--- src/rtl/erg_pkg.sv ---
// rtl/erg_pkg.sv - shared phase type and parameter defaults for the stroke phase detector
package erg_pkg;

  typedef enum logic [1:0] {
    IDLE,
    SPINUP,
    DRIVE,
    RECOVERY
  } phase_t;

  localparam int DEF_DEBOUNCE_CYCLES = 16;
  localparam int DEF_PERIOD_W        = 32;
  localparam int DEF_HYST            = 2;
  localparam int DEF_CONFIRM         = 2;
  localparam int DEF_TIMEOUT         = 50_000_000;

endpackage

--- src/rtl/sensor_debounce.sv ---
// rtl/sensor_debounce.sv - flywheel sensor synchronizer, debounce and rising-edge tick
module sensor_debounce #(
  parameter int DEBOUNCE_CYCLES = 16
) (
  input  logic clk,
  input  logic reset_n,
  input  logic sensor_in,
  output logic level,
  output logic tick
);

  localparam int CW = $clog2(DEBOUNCE_CYCLES + 1);

  logic          sync_1;
  logic          sync_2;
  logic [CW-1:0] stable_cnt;

  // level flips on the DEBOUNCE_CYCLES-th consecutive differing sample; tick marks a rising flip
  always_ff @(posedge clk or negedge reset_n) begin
    if (!reset_n) begin
      sync_1     <= 1'b0;
      sync_2     <= 1'b0;
      stable_cnt <= '0;
      level      <= 1'b0;
      tick       <= 1'b0;
    end else begin
      sync_1 <= sensor_in;
      sync_2 <= sync_1;
      tick   <= 1'b0;
      if (sync_2 == level) begin
        stable_cnt <= '0;
      end else if (stable_cnt == CW'(DEBOUNCE_CYCLES - 1)) begin
        level      <= sync_2;
        stable_cnt <= '0;
        tick       <= sync_2;
      end else begin
        stable_cnt <= stable_cnt + CW'(1);
      end
    end
  end

endmodule

--- src/rtl/stroke_phase_detector.sv ---
// rtl/stroke_phase_detector.sv - classifies flywheel tick periods into drive/recovery phases
module stroke_phase_detector
  import erg_pkg::*;
#(
  parameter int DEBOUNCE_CYCLES = DEF_DEBOUNCE_CYCLES,
  parameter int PERIOD_W        = DEF_PERIOD_W,
  parameter int HYST            = DEF_HYST,
  parameter int CONFIRM         = DEF_CONFIRM,
  parameter int TIMEOUT         = DEF_TIMEOUT
) (
  input  logic                clk,
  input  logic                reset_n,
  input  logic                sensor_in,
  output logic                start_drive,
  output logic                start_recovery,
  output logic                on_drive,
  output logic                idle,
  output logic [15:0]         stroke_count,
  output logic [PERIOD_W-1:0] period
);

  localparam int                SW        = $clog2(CONFIRM + 1);
  localparam logic [SW-1:0]     CONFIRM_V = SW'(CONFIRM);
  localparam logic [PERIOD_W:0] HYST_V    = (PERIOD_W + 1)'(HYST);
  localparam logic [PERIOD_W-1:0] TIMEOUT_V = PERIOD_W'(TIMEOUT);
  localparam logic [PERIOD_W-1:0] CNT_MAX   = '1;

  logic                tick;
  logic                level_unused;
  phase_t              state, state_next;
  logic [PERIOD_W-1:0] cnt;
  logic                have_period;
  logic [SW-1:0]       acc_streak, dec_streak, acc_next, dec_next;
  logic [PERIOD_W:0]   cur_x, prev_x;
  logic                measure, accel, decel;
  logic                drive_p, rec_p, count_inc;

  sensor_debounce #(
    .DEBOUNCE_CYCLES(DEBOUNCE_CYCLES)
  ) u_debounce (
    .clk      (clk),
    .reset_n  (reset_n),
    .sensor_in(sensor_in),
    .level    (level_unused),
    .tick     (tick)
  );

  // Streaks are evaluated on their next values so the phase switch lands one cycle after the tick
  always_comb begin
    cur_x   = {1'b0, cnt};
    prev_x  = {1'b0, period};
    measure = tick && (state != IDLE) && have_period;
    accel   = measure && (cur_x + HYST_V < prev_x);
    decel   = measure && (cur_x > prev_x + HYST_V);

    acc_next = acc_streak;
    dec_next = dec_streak;
    if (accel) begin
      acc_next = (acc_streak == CONFIRM_V) ? acc_streak : acc_streak + SW'(1);
      dec_next = '0;
    end else if (decel) begin
      dec_next = (dec_streak == CONFIRM_V) ? dec_streak : dec_streak + SW'(1);
      acc_next = '0;
    end else if (measure) begin
      acc_next = '0;
      dec_next = '0;
    end

    state_next = state;
    drive_p    = 1'b0;
    rec_p      = 1'b0;
    count_inc  = 1'b0;
    case (state)
      IDLE:     if (tick) state_next = SPINUP;
      SPINUP:   if (acc_next == CONFIRM_V) begin
                  state_next = DRIVE;
                  drive_p    = 1'b1;
                end
      DRIVE:    if (dec_next == CONFIRM_V) begin
                  state_next = RECOVERY;
                  rec_p      = 1'b1;
                end
      RECOVERY: if (acc_next == CONFIRM_V) begin
                  state_next = DRIVE;
                  drive_p    = 1'b1;
                  count_inc  = 1'b1;
                end
      default:  state_next = IDLE;
    endcase

    // Timeout out of DRIVE still closes the drive phase for the downstream counter
    if ((state != IDLE) && !tick && (cnt == TIMEOUT_V)) begin
      state_next = IDLE;
      drive_p    = 1'b0;
      rec_p      = (state == DRIVE);
      count_inc  = 1'b0;
    end
  end

  always_ff @(posedge clk or negedge reset_n) begin
    if (!reset_n) begin
      state          <= IDLE;
      cnt            <= '0;
      period         <= '0;
      have_period    <= 1'b0;
      acc_streak     <= '0;
      dec_streak     <= '0;
      start_drive    <= 1'b0;
      start_recovery <= 1'b0;
      stroke_count   <= '0;
    end else begin
      state          <= state_next;
      start_drive    <= drive_p;
      start_recovery <= rec_p;
      if (count_inc) stroke_count <= stroke_count + 16'd1;

      if (tick) cnt <= PERIOD_W'(1);
      else if (cnt != CNT_MAX) cnt <= cnt + PERIOD_W'(1);

      if (tick && (state != IDLE)) begin
        period      <= cnt;
        have_period <= 1'b1;
      end
      if (state_next == IDLE) have_period <= 1'b0;

      if (state_next != state) begin
        acc_streak <= '0;
        dec_streak <= '0;
      end else begin
        acc_streak <= acc_next;
        dec_streak <= dec_next;
      end
    end
  end

  assign on_drive = (state == DRIVE);
  assign idle     = (state == IDLE);

endmodule

--- config.mk ---
export PLATFORM = ihp-sg13g2
export DESIGN_NAME = stroke_phase_detector
export DESIGN_NICKNAME = d
export VERILOG_FILES = /design/src/rtl/erg_pkg.sv /design/src/rtl/sensor_debounce.sv /design/src/rtl/stroke_phase_detector.sv
export SDC_FILE = /design/constraint.sdc
export NUM_CORES = 1
export LEC_CHECK = 0
export ABC_CLOCK_PERIOD_IN_PS = 2900
export BUFFER_PORTS_ARGS = -buffer_cell sg13g2_buf_2
export CORE_ASPECT_RATIO = 1.2
export CORE_MARGIN = 24
export CORE_UTILIZATION = 40
export CTS_CLUSTER_SIZE = 8
export DETAILED_ROUTE_END_ITERATION = 10
export PLACE_DENSITY_LB_ADDON = 0.25
export SYNTH_ARGS = -nofsm -noshare
export SYNTH_HDL_FRONTEND = slang
export SYNTH_SLANG_ARGS = --single-unit
--- constraint.sdc ---
create_clock -name clk -period 2.9 [get_ports clk]
set_input_delay 0.58 -clock clk [delete_from_list [all_inputs] [get_ports clk]]
set_output_delay 0.58 -clock clk [all_outputs]
set_load 0.02 [all_outputs]
==> out/summary.txt, run 1 <==
Ports: 55
clock root buffer: buf_8
vias in the first global route: 7,933
register bit total from synthesis: 98
fin. max-slew vios: 0
DRT iter0 DRCs: 650
Pwr per Cell Area: 207 mW/mm²
largest net degree at the start of global routing: 17
flop2flop setup slack: 0.15 ns
Inserted Clock Buffers: 17
Final Non-Filler Cells: 1,204
worst min-delay path class: reg2reg
crit path launch type: flip-flop
Max Root-Sink Buffers: 2
Fin. Hold Viols: 0
Placer Congestion: 0.482
Die ar.: 0.0571 mm²
Peak Freq: 363 MHz
warnings from Yosys: 1
Setup crit start: period[3]$_DFFE_PN0P_
hold_buf cts: 0
Setup TNS: 0 ns
Die X: 222 µm
area delta synth->final: 9.32%
Total Power: 3.30 mW
vias per cell: 6.80
final antenna-violating net count: 0
status: finished with violations
CTS tree: built
post-synth cell types: 33
Main synth FF type: dfrbpq_1
layout cell share with drive strength beyond 1: 7.56%
# H-tree levels: 4
Slew headroom: 80.7%
max_cap viols: 0
Worst Tran Pin Value: 0.483 ns
hold depth: 0
syn nets: 1,099
Max Fanout on Critical Path: 8
R2R depth: 15
Detail Placement HPWL: 27,000 µm
drc violations: 0
first-pass GRT wire length: 53,200 µm
clock skew: 0.00840 ns
drt pass-1 iters: 5
failing checks: fanout limit
worst skew pair latency: 0.31 ns
via count: 8,193
crit path kind: reg2reg
post-DR wirelength/cell: 28.4 µm
die height: 257 µm
R2R Path End: acc_streak[0]$_DFF_PN0_
Port Buffers: 54
critical path arrival: 2.91 ns
core outline area: 0.0356 mm²
Cell Area, Synth: 0.0146 mm²
CP Capture Type: flip-flop
Post-Syn Area per Cell: 13.3 µm²
final worst path period share: 95.0%
clock sink count: 98
LEAKAGE: 1280 nW
Tot GR Track Use: 8.01%
Nets: 1,195
Total Wirelength: 34,200 µm
worst endpoint required time: 3.06 ns
total grt overflow: 0
register area share after synthesis: 32.9%
pins over their fanout limit: 1
# Taps: 0
n_diodes: 0
cell count after synthesis: 1,096
Worst Setup EP: acc_streak[0]$_DFF_PN0_
reg2reg start: period[3]$_DFFE_PN0P_
antenna violations before repair: 0
worst vdd ir: 15.5 mV
Row Count: 54
clk slew on worst S/H paths: 0.03 ns
Initial Util: 41.0%
final setup fails: 0
Tmin final: 2.75 ns
placed insts: 1,162
==> critical path: stages, from the launching register on <==
cell	delay (ns)
dfrbpq_1	0.25
nand4_1	0.14
buf_1	0.13
buf_2	0.14
or3_1	0.29
o21ai_1	0.17
nand4_1	0.20
nor4_1	0.24
nand4_1	0.16
buf_2	0.13
nor4_1	0.16
a221oi_1	0.07
and2_2	0.14
nand3b_1	0.11
buf_4	0.11
a221oi_1	0.16
==> cell usage after synthesis, drive strengths merged, types with 14 or more instances <==
master / number / area, µm²
nor2: 98 / 715
nand3: 56 / 508
buf: 109 / 954
and4: 17 / 247
o21ai: 103 / 934
nand2b: 24 / 218
nor4: 39 / 468
dfrbpq: 98 / 4800
a221oi: 29 / 421
a22oi: 20 / 217
and2: 22 / 201
nor2b: 27 / 245
nand4: 51 / 555
xnor2: 64 / 929
mux2: 20 / 363
and3: 16 / 203
nand2: 108 / 784
nor3: 31 / 303
xor2: 14 / 203
a21oi: 55 / 499
inv: 51 / 278
==> metal layers <==
layer | track usage (%) | routed length (µm)
Metal2 | 20.4 | 17700
Metal3 | 12.3 | 14800
Metal4 | 0.162 | 1620
Metal5 | 0 | 5
==> registers in the layout (all words and copies together) (netlist names), 2 cells and up <==
signal                 count
stroke_count              16
cnt                       32
u_debounce.stable_cnt      5
acc_streak                 2
dec_streak                 2
period                    32
state                      2
==> through the flow <==
| step | hold WS (ns) | util [%] | cell area [µm²] | setup slack [ns] |
|---|---|---|---|---|
| 2_1_floorplan | 0.184 | - | 14600 | 0.690 |
| 3_3_place_gp | 0.188 | 42.2 | 15000 | -0.0264 |
| 3_5_place_dp | 0.188 | 42.2 | 15000 | -0.0462 |
| 4_1_cts | 0.182 | 44.6 | 15800 | 0.0835 |
| 5_1_grt | 0.188 | 44.8 | 15900 | -0.0171 |
| 6_report | 0.193 | 44.8 | 15900 | 0.145 |
==> logic make-up (layout without fill, tap and decap cells) <==
family	after synthesis	in the layout	synth area share, %
flip-flops	98	98	32.9
buffers and inverters	160	268	8.45
XOR/XNOR	78	78	7.77
multiplexers	20	20	2.49
AO/OA/AOI/OAI	219	219	15.3
AND/OR/NAND/NOR	521	521	33.1
==> worst min path at each step <==
stage	from	end	slack, ns
2_1_floorplan	u_debounce.sync_1$_DFF_PN0_	u_debounce.sync_2$_DFF_PN0_	0.18
3_3_place_gp	u_debounce.sync_1$_DFF_PN0_	u_debounce.sync_2$_DFF_PN0_	0.19
3_5_place_dp	u_debounce.sync_1$_DFF_PN0_	u_debounce.sync_2$_DFF_PN0_	0.19
4_1_cts	u_debounce.sync_1$_DFF_PN0_	u_debounce.sync_2$_DFF_PN0_	0.18
5_1_grt	u_debounce.sync_1$_DFF_PN0_	u_debounce.sync_2$_DFF_PN0_	0.19
6_report	u_debounce.sync_1$_DFF_PN0_	u_debounce.sync_2$_DFF_PN0_	0.19
==> cells in the final DEF, fill, tap and decap left out, types with 24 or more instances in the layout <==
cell      count
nor4_1       34
nand2b_1     24
xnor2_1      64
o21ai_1     103
nand3_1      56
inv_1        65
nor3_1       28
buf_1       122
buf_2        62
nor2_1       97
nand4_1      51
nor2b_1      27
dfrbpq_1     98
a21oi_1      55
nand2_1     108
a221oi_1     29
==> area by class of cell <==
cell class,instances,area [µm²]
clock buffers,17,749
clock inverters,14,76.2
fillers,2243,19600
inverters,51,278
multi-input cells,838,8550
flip-flops and latches,98,4800
repair buffers,186,1480
==> report_power, final <==
| group | total [mW] | internal, mW | switching, mW |
|---|---|---|---|
| combinational | 0.125 | 0.0460 | 0.0785 |
| clock | 1.30 | 0.841 | 0.456 |
| sequential | 1.87 | 1.85 | 0.0199 |
==> what timing repair did <==
item                       in CTS  in global routing
gates resized for setup         0                  1
setup buffers                   2                  9
setup endpoints to repair      11                 24
pin swaps                       1                  5
Note: power is estimated with default switching activity, not from simulation.
==> run 2, diff against run 1 <==
Settings changed: SYNTH_HIERARCHICAL set to 1.
==> run 2 against run 1 <==
Compared with the run above:
- the run still ends with fanout limit unresolved
- worst hold slack better by 0.013 ns
- wire length is 3.1% higher
- global-route usage fell by 0.070 points
- critical endpoint is now stroke_count[7]$_DFFE_PN0P_
- largest cell class unchanged
- largest power group unchanged
- highest routed layer unchanged
==> out/summary.txt, run 2 <==
status: finished with violations
failing checks: fanout limit
post-DR wirelength/cell: 27.9 µm
max_cap viols: 0
Slew headroom: 78.0%
vias in the first global route: 8,252
Post-Syn Area per Cell: 13.2 µm²
Tot GR Track Use: 7.94%
# Taps: 0
Total Wirelength: 35,200 µm
layout cell share with drive strength beyond 1: 8.49%
Post-Route Utilization: 44.9%
DRT iter0 DRCs: 544
Port Buffers: 54
Row Count: 55
area delta synth->final: 10.4%
Cell Area, Synth: 0.0149 mm²
clock root buffer: buf_8
antenna violations before repair: 0
register area share after synthesis: 32.2%
worst min-delay path class: reg2reg
core outline area: 0.0366 mm²
Ports: 55
dominant cells by area after synthesis: dfrbpq_1 32%, o21ai_1 6.3%, nand2_1 6.0%, xnor2_1 5.7%, nor2_1 4.6%
leading cell type in the layout, fill and taps excluded: buf_1
clk slew on worst S/H paths: 0.03 ns
final worst path period share: 95.4%
clock power share: 39.4%
syn nets: 1,130
top-count cell post-synth: nand2_1
total grt overflow: 0
Max Root-Sink Buffers: 2
die height: 259 µm
synth cell count leaders: 123 x nand2_1, 104 x o21ai_1, 98 x dfrbpq_1
Nets: 1,252
drt pass-1 iters: 4
fin. max-slew vios: 0
LEAKAGE: 1320 nW
Tmin final: 2.77 ns
critical path arrival: 2.95 ns
Largest regs: cnt x32, period x32, stroke_count x16
hold_buf cts: 0
RSZ-0062 raised after global routing: no
CP Capture Type: flip-flop
Inserted Clock Buffers: 17
clock sink count: 98
pins over their fanout limit: 1
Setup TNS: 0 ns
Main synth FF type: dfrbpq_1
Initial Util: 40.7%
worst endpoint required time: 3.08 ns
via count: 8,519
# H-tree levels: 4
Int Power: 2.73 mW
crit path launch type: flip-flop
final setup fails: 0
Gate power share: 3.5%
Detail Placement HPWL: 28,200 µm
P_sw: 532 µW
sw frac: 16.3%
cell count after synthesis: 1,127
Pwr per Cell Area: 198 mW/mm²
Reg power frac: 57.1%
drc violations: 0
worst skew pair latency: 0.30 ns
final antenna-violating net count: 0
worst vdd ir: 3.49 mV
crit path kind: reg2reg
clock skew: 0.0106 ns
largest net degree at the start of global routing: 17
Synth top area share: 32.2%
vias per cell: 6.76
Max Fanout on Critical Path: 7
Fin. Hold Viols: 0
n_diodes: 0
CTS tree: built
Worst Tran Pin Value: 0.551 ns
Yosys top cell by area: dfrbpq_1
most frequent cells in the layout: 145 x buf_1, 123 x nand2_1, 104 x o21ai_1
Peak Freq: 361 MHz
post-synth cell types: 36
warnings from Yosys: 4
Placer Congestion: 0.503
register bit total from synthesis: 98
Die X: 224 µm
first-pass GRT wire length: 54,700 µm
Die ar.: 0.0582 mm²
## run 2: cell count changes after synthesis, moves of 6 or more
cell	change
buf_1	+8
a21oi_1	+6
and2_1	+6
nor2b_1	-11
nand3_1	-8
xnor2_1	-6
buf_4	-6
nor3_1	+13
nand2_1	+15
a221oi_1	-8
xor2_1	+8
## run 2: worst paths after layout
| check | startpoint | to | slack (ns) | depth (start not counted) |
|---|---|---|---|---|
| max | cnt[7]$_DFFE_PN0P_ | stroke_count[7]$_DFFE_PN0P_ | 0.13 | 17 |
| min | u_debounce/sync_1$_DFF_PN0_ | u_debounce/sync_2$_DFF_PN0_ | 0.21 | 0 |
| max reg2reg | cnt[7]$_DFFE_PN0P_ | stroke_count[7]$_DFFE_PN0P_ | 0.13 | 17 |
| min reg2reg | u_debounce/sync_1$_DFF_PN0_ | u_debounce/sync_2$_DFF_PN0_ | 0.21 | 0 |
| max in group asynchronous | reset_n | cnt[18]$_DFFE_PN0P_ | 1.72 | 4 |
| min in group asynchronous | reset_n | stroke_count[8]$_DFFE_PN0P_ | 0.49 | 1 |
## run 2: timing repair
item,4_1_cts,5_1_grt
gates resized for setup,0,2
endpoints found under the setup margin,0,20
setup buffers,0,12
## run 2: layout make-up
| class | count | area, µm² |
|---|---|---|
| Clock inverter | 14 | 76.2 |
| Timing Repair Buffer | 215 | 1740 |
| Inverter | 56 | 305 |
| Multi-Input combinational cell | 861 | 8770 |
| Fill cell | 2304 | 20200 |
| Sequential cell | 98 | 4800 |
| Clock buffer | 17 | 749 |
## run 2: power groups by stage
stage          registers [mW]  clock network [mW]  logic [mW]
2_1_floorplan            1.87                   0      0.0816
3_3_place_gp             1.88                   0       0.114
3_5_place_dp             1.88                   0       0.116
4_1_cts                  1.86                1.32       0.116
5_1_grt                  1.86                1.37       0.128
6_report                 1.86                1.29       0.115
## run 2: logic make-up after synthesis
family	count (synthesis)	synth area share, %
AO/OA/AOI/OAI	228	15.4
XOR/XNOR	80	7.79
buffers and inverters	168	8.95
flip-flops	98	32.2
multiplexers	20	2.44
AND/OR/NAND/NOR	533	33.2
## run 2: metal layers
metal	vias to the layer above	global-route usage (%)	wire length (µm)
Metal1	4262	-	-
Metal2	3952	19.9	17800
Metal3	299	12.4	15300
Metal4	6	0.290	2090
Metal5	-	0	31
## run 2: worst max-delay path, stage by stage (launching register included)
cell and delay (ns):
dfrbpq_1 0.18, buf_1 0.14, nand4_1 0.17, buf_1 0.18, or4_1 0.25, buf_1 0.16
nor4_2 0.21, xor2_1 0.16, nand2_1 0.09, nor4_2 0.17, nand4_1 0.22, a21o_1 0.19
nand4_1 0.12, a21oi_2 0.13, buf_1 0.10, buf_1 0.07, nand3_1 0.05, xnor2_1 0.09
## run 2: through the flow
step / setup WS, ns / cells / hold slack, ns / cell area [µm²] / power [mW]
floorplan: 0.536 / 1127 / 0.184 / 14900 / 1.96
global placement: 0.114 / 1218 / 0.196 / 15500 / 1.99
detailed placement: 0.0764 / 1218 / 0.200 / 15500 / 2.00
CTS: 0.0900 / 1249 / 0.211 / 16300 / 3.30
global route: 0.000758 / 1261 / 0.215 / 16400 / 3.36
finish: 0.133 / 1261 / 0.206 / 16400 / 3.26
==> run 3, diff against run 2 <==
Settings changed: CORE_MARGIN 24 to 22, CORE_UTILIZATION 40 to 55, RECOVER_POWER set to 25.
==> run 3 against run 2 <==
Compared with the run above:
- largest cell class unchanged
- the run still ends with fanout limit unresolved
- register-to-register slack about the same
- combinational power about the same
- via count increased by 0.83%
- fmax about the same
- power about the same
==> out/summary.txt, run 3 (synthesized netlist as in run 2, its figures left out) <==
Post-Route Utilization: 61.5%
Metal2 wire length: 16,400 µm
Fin. Hold Viols: 0
GRT busiest layer: Metal2
CP Capture Type: flip-flop
max_cap viols: 0
Pwr per Cell Area: 199 mW/mm²
final setup fails: 0
PnR worst setup slack: 0.135 ns
Max Fanout on Critical Path: 8
DRT iter0 DRCs: 527
die height: 224 µm
worst vdd ir: 9.54 mV
worst endpoint required time: 3.08 ns
Initial Util: 56.0%
vias in the first global route: 8,104
n_diodes: 0
Setup TNS: 0 ns
clock skew: 0.00426 ns
Total Wirelength: 33,200 µm
GRT Metal2 Usage: 24.8%
Max Root-Sink Buffers: 2
drc violations: 0
Detail Placement HPWL: 26,000 µm
Largest regs: cnt x32, period x32, stroke_count x16
final antenna-violating net count: 0
pins over their fanout limit: 1
fin. max-slew vios: 0
worst min-delay path class: reg2reg
critical path arrival: 2.95 ns
# H-tree levels: 4
Tmin final: 2.77 ns
LEAKAGE: 711 nW
wire length on Metal4: 2290 µm
Metal3 GRT Util: 15.7%
CTS tree: built
area delta synth->final: 9.84%
first-pass GRT wire length: 51,600 µm
Die X: 194 µm
Die ar.: 0.0436 mm²
Peak Freq: 362 MHz
most frequent cells in the layout: 141 x buf_1, 122 x nand2_1, 104 x o21ai_1
Row Count: 47
clock sink count: 98
Fillers: 1,470
worst skew pair latency: 0.30 ns
flop2flop setup slack: 0.13 ns
Placer Congestion: 0.516
Worst Tran Pin Value: 0.520 ns
core outline area: 0.0266 mm²
Tot GR Track Use: 10.1%
failing checks: fanout limit
drt pass-1 iters: 5
Setup WS pre-CTS: 0.00442 ns
Slew headroom: 79.3%
Inserted Clock Buffers: 17
leading cell type in the layout, fill and taps excluded: buf_1
# Taps: 0
crit path launch type: flip-flop
Ports: 55
antenna violations before repair: 0
Metal3 WL post-DR: 14,400 µm
clk slew on worst S/H paths: 0.03 ns
largest net degree at the start of global routing: 17
final worst path period share: 95.4%
total grt overflow: 0
post-DR wirelength/cell: 26.5 µm
clock root buffer: buf_8
layout cell share with drive strength beyond 1: 8.47%
hold slack final: 0.210 ns
Metal4 Track Usage GR: 0.654%
Nets: 1,242
Port Buffers: 54
vias per cell: 6.87
via count: 8,590
crit path kind: reg2reg
status: finished with violations
[run 3: worst max-delay path, cell delays in order, from the launching register on]
cell and delay, ns:
dfrbpq_1 0.20, and4_2 0.24, nand4_1 0.14, buf_4 0.12, buf_4 0.10, nor4_2 0.17, xnor2_1 0.14, or2_1 0.15
nor4_2 0.21, nand4_1 0.18, and3_1 0.13, a221oi_1 0.22, buf_2 0.15, nand3_1 0.09, a22oi_1 0.17, buf_1 0.12
and3_1 0.11
[run 3: worst paths after layout]
kind                                                  start                          end  cells after the start
worst min-delay path            u_debounce/sync_1$_DFF_PN0_  u_debounce/sync_2$_DFF_PN0_                      0
max in group asynchronous                           reset_n          cnt[14]$_DFFE_PN0P_                      4
worst min register to register  u_debounce/sync_1$_DFF_PN0_  u_debounce/sync_2$_DFF_PN0_                      0
worst max register to register        period[2]$_DFFE_PN0P_      dec_streak[0]$_DFF_PN0_                     16
min in group asynchronous                           reset_n  stroke_count[1]$_DFFE_PN0P_                      1
worst max-delay path                  period[2]$_DFFE_PN0P_      dec_streak[0]$_DFF_PN0_                     16
[run 3: cell type report]
class | count | area [µm²] | area share [%]
multi-input cells | 861 | 8800 | 53.8
clock inverters | 14 | 76.2 | 0.466
flip-flops and latches | 98 | 4800 | 29.3
clock buffers | 17 | 749 | 4.58
repair buffers | 205 | 1630 | 9.97
inverters | 56 | 305 | 1.86
[run 3: report_power, final]
group,internal (mW),total (mW),switching (mW)
logic,0.0407,0.116,0.0753
registers,1.85,1.86,0.0161
clock network,0.841,1.28,0.438
total,2.73,3.26,0.530
[run 3: through the flow]
| step | area (µm²) | power, mW | cells |
|---|---|---|---|
| floorplan | 14900 | 1.96 | 1127 |
| global placement | 15300 | 1.99 | 1203 |
| detailed placement | 15300 | 2.00 | 1203 |
| CTS | 16200 | 3.27 | 1236 |
| global route | 16400 | 3.33 | 1251 |
| finish | 16400 | 3.26 | 1251 |
[run 3: per-layer routing]
layer / vias to the layer above / share of wire [%]
Metal1: 4247 / -
Metal2: 3972 / 50
Metal3: 364 / 43
Metal4: 7 / 6.9
Metal5: - / 0.12
[run 3: timing repair]
item                       CTS  global route
pin swaps                    2            14
resized for setup            1            10
hold buffers                 0             0
setup buffers                2            15
setup endpoints to repair    4            16
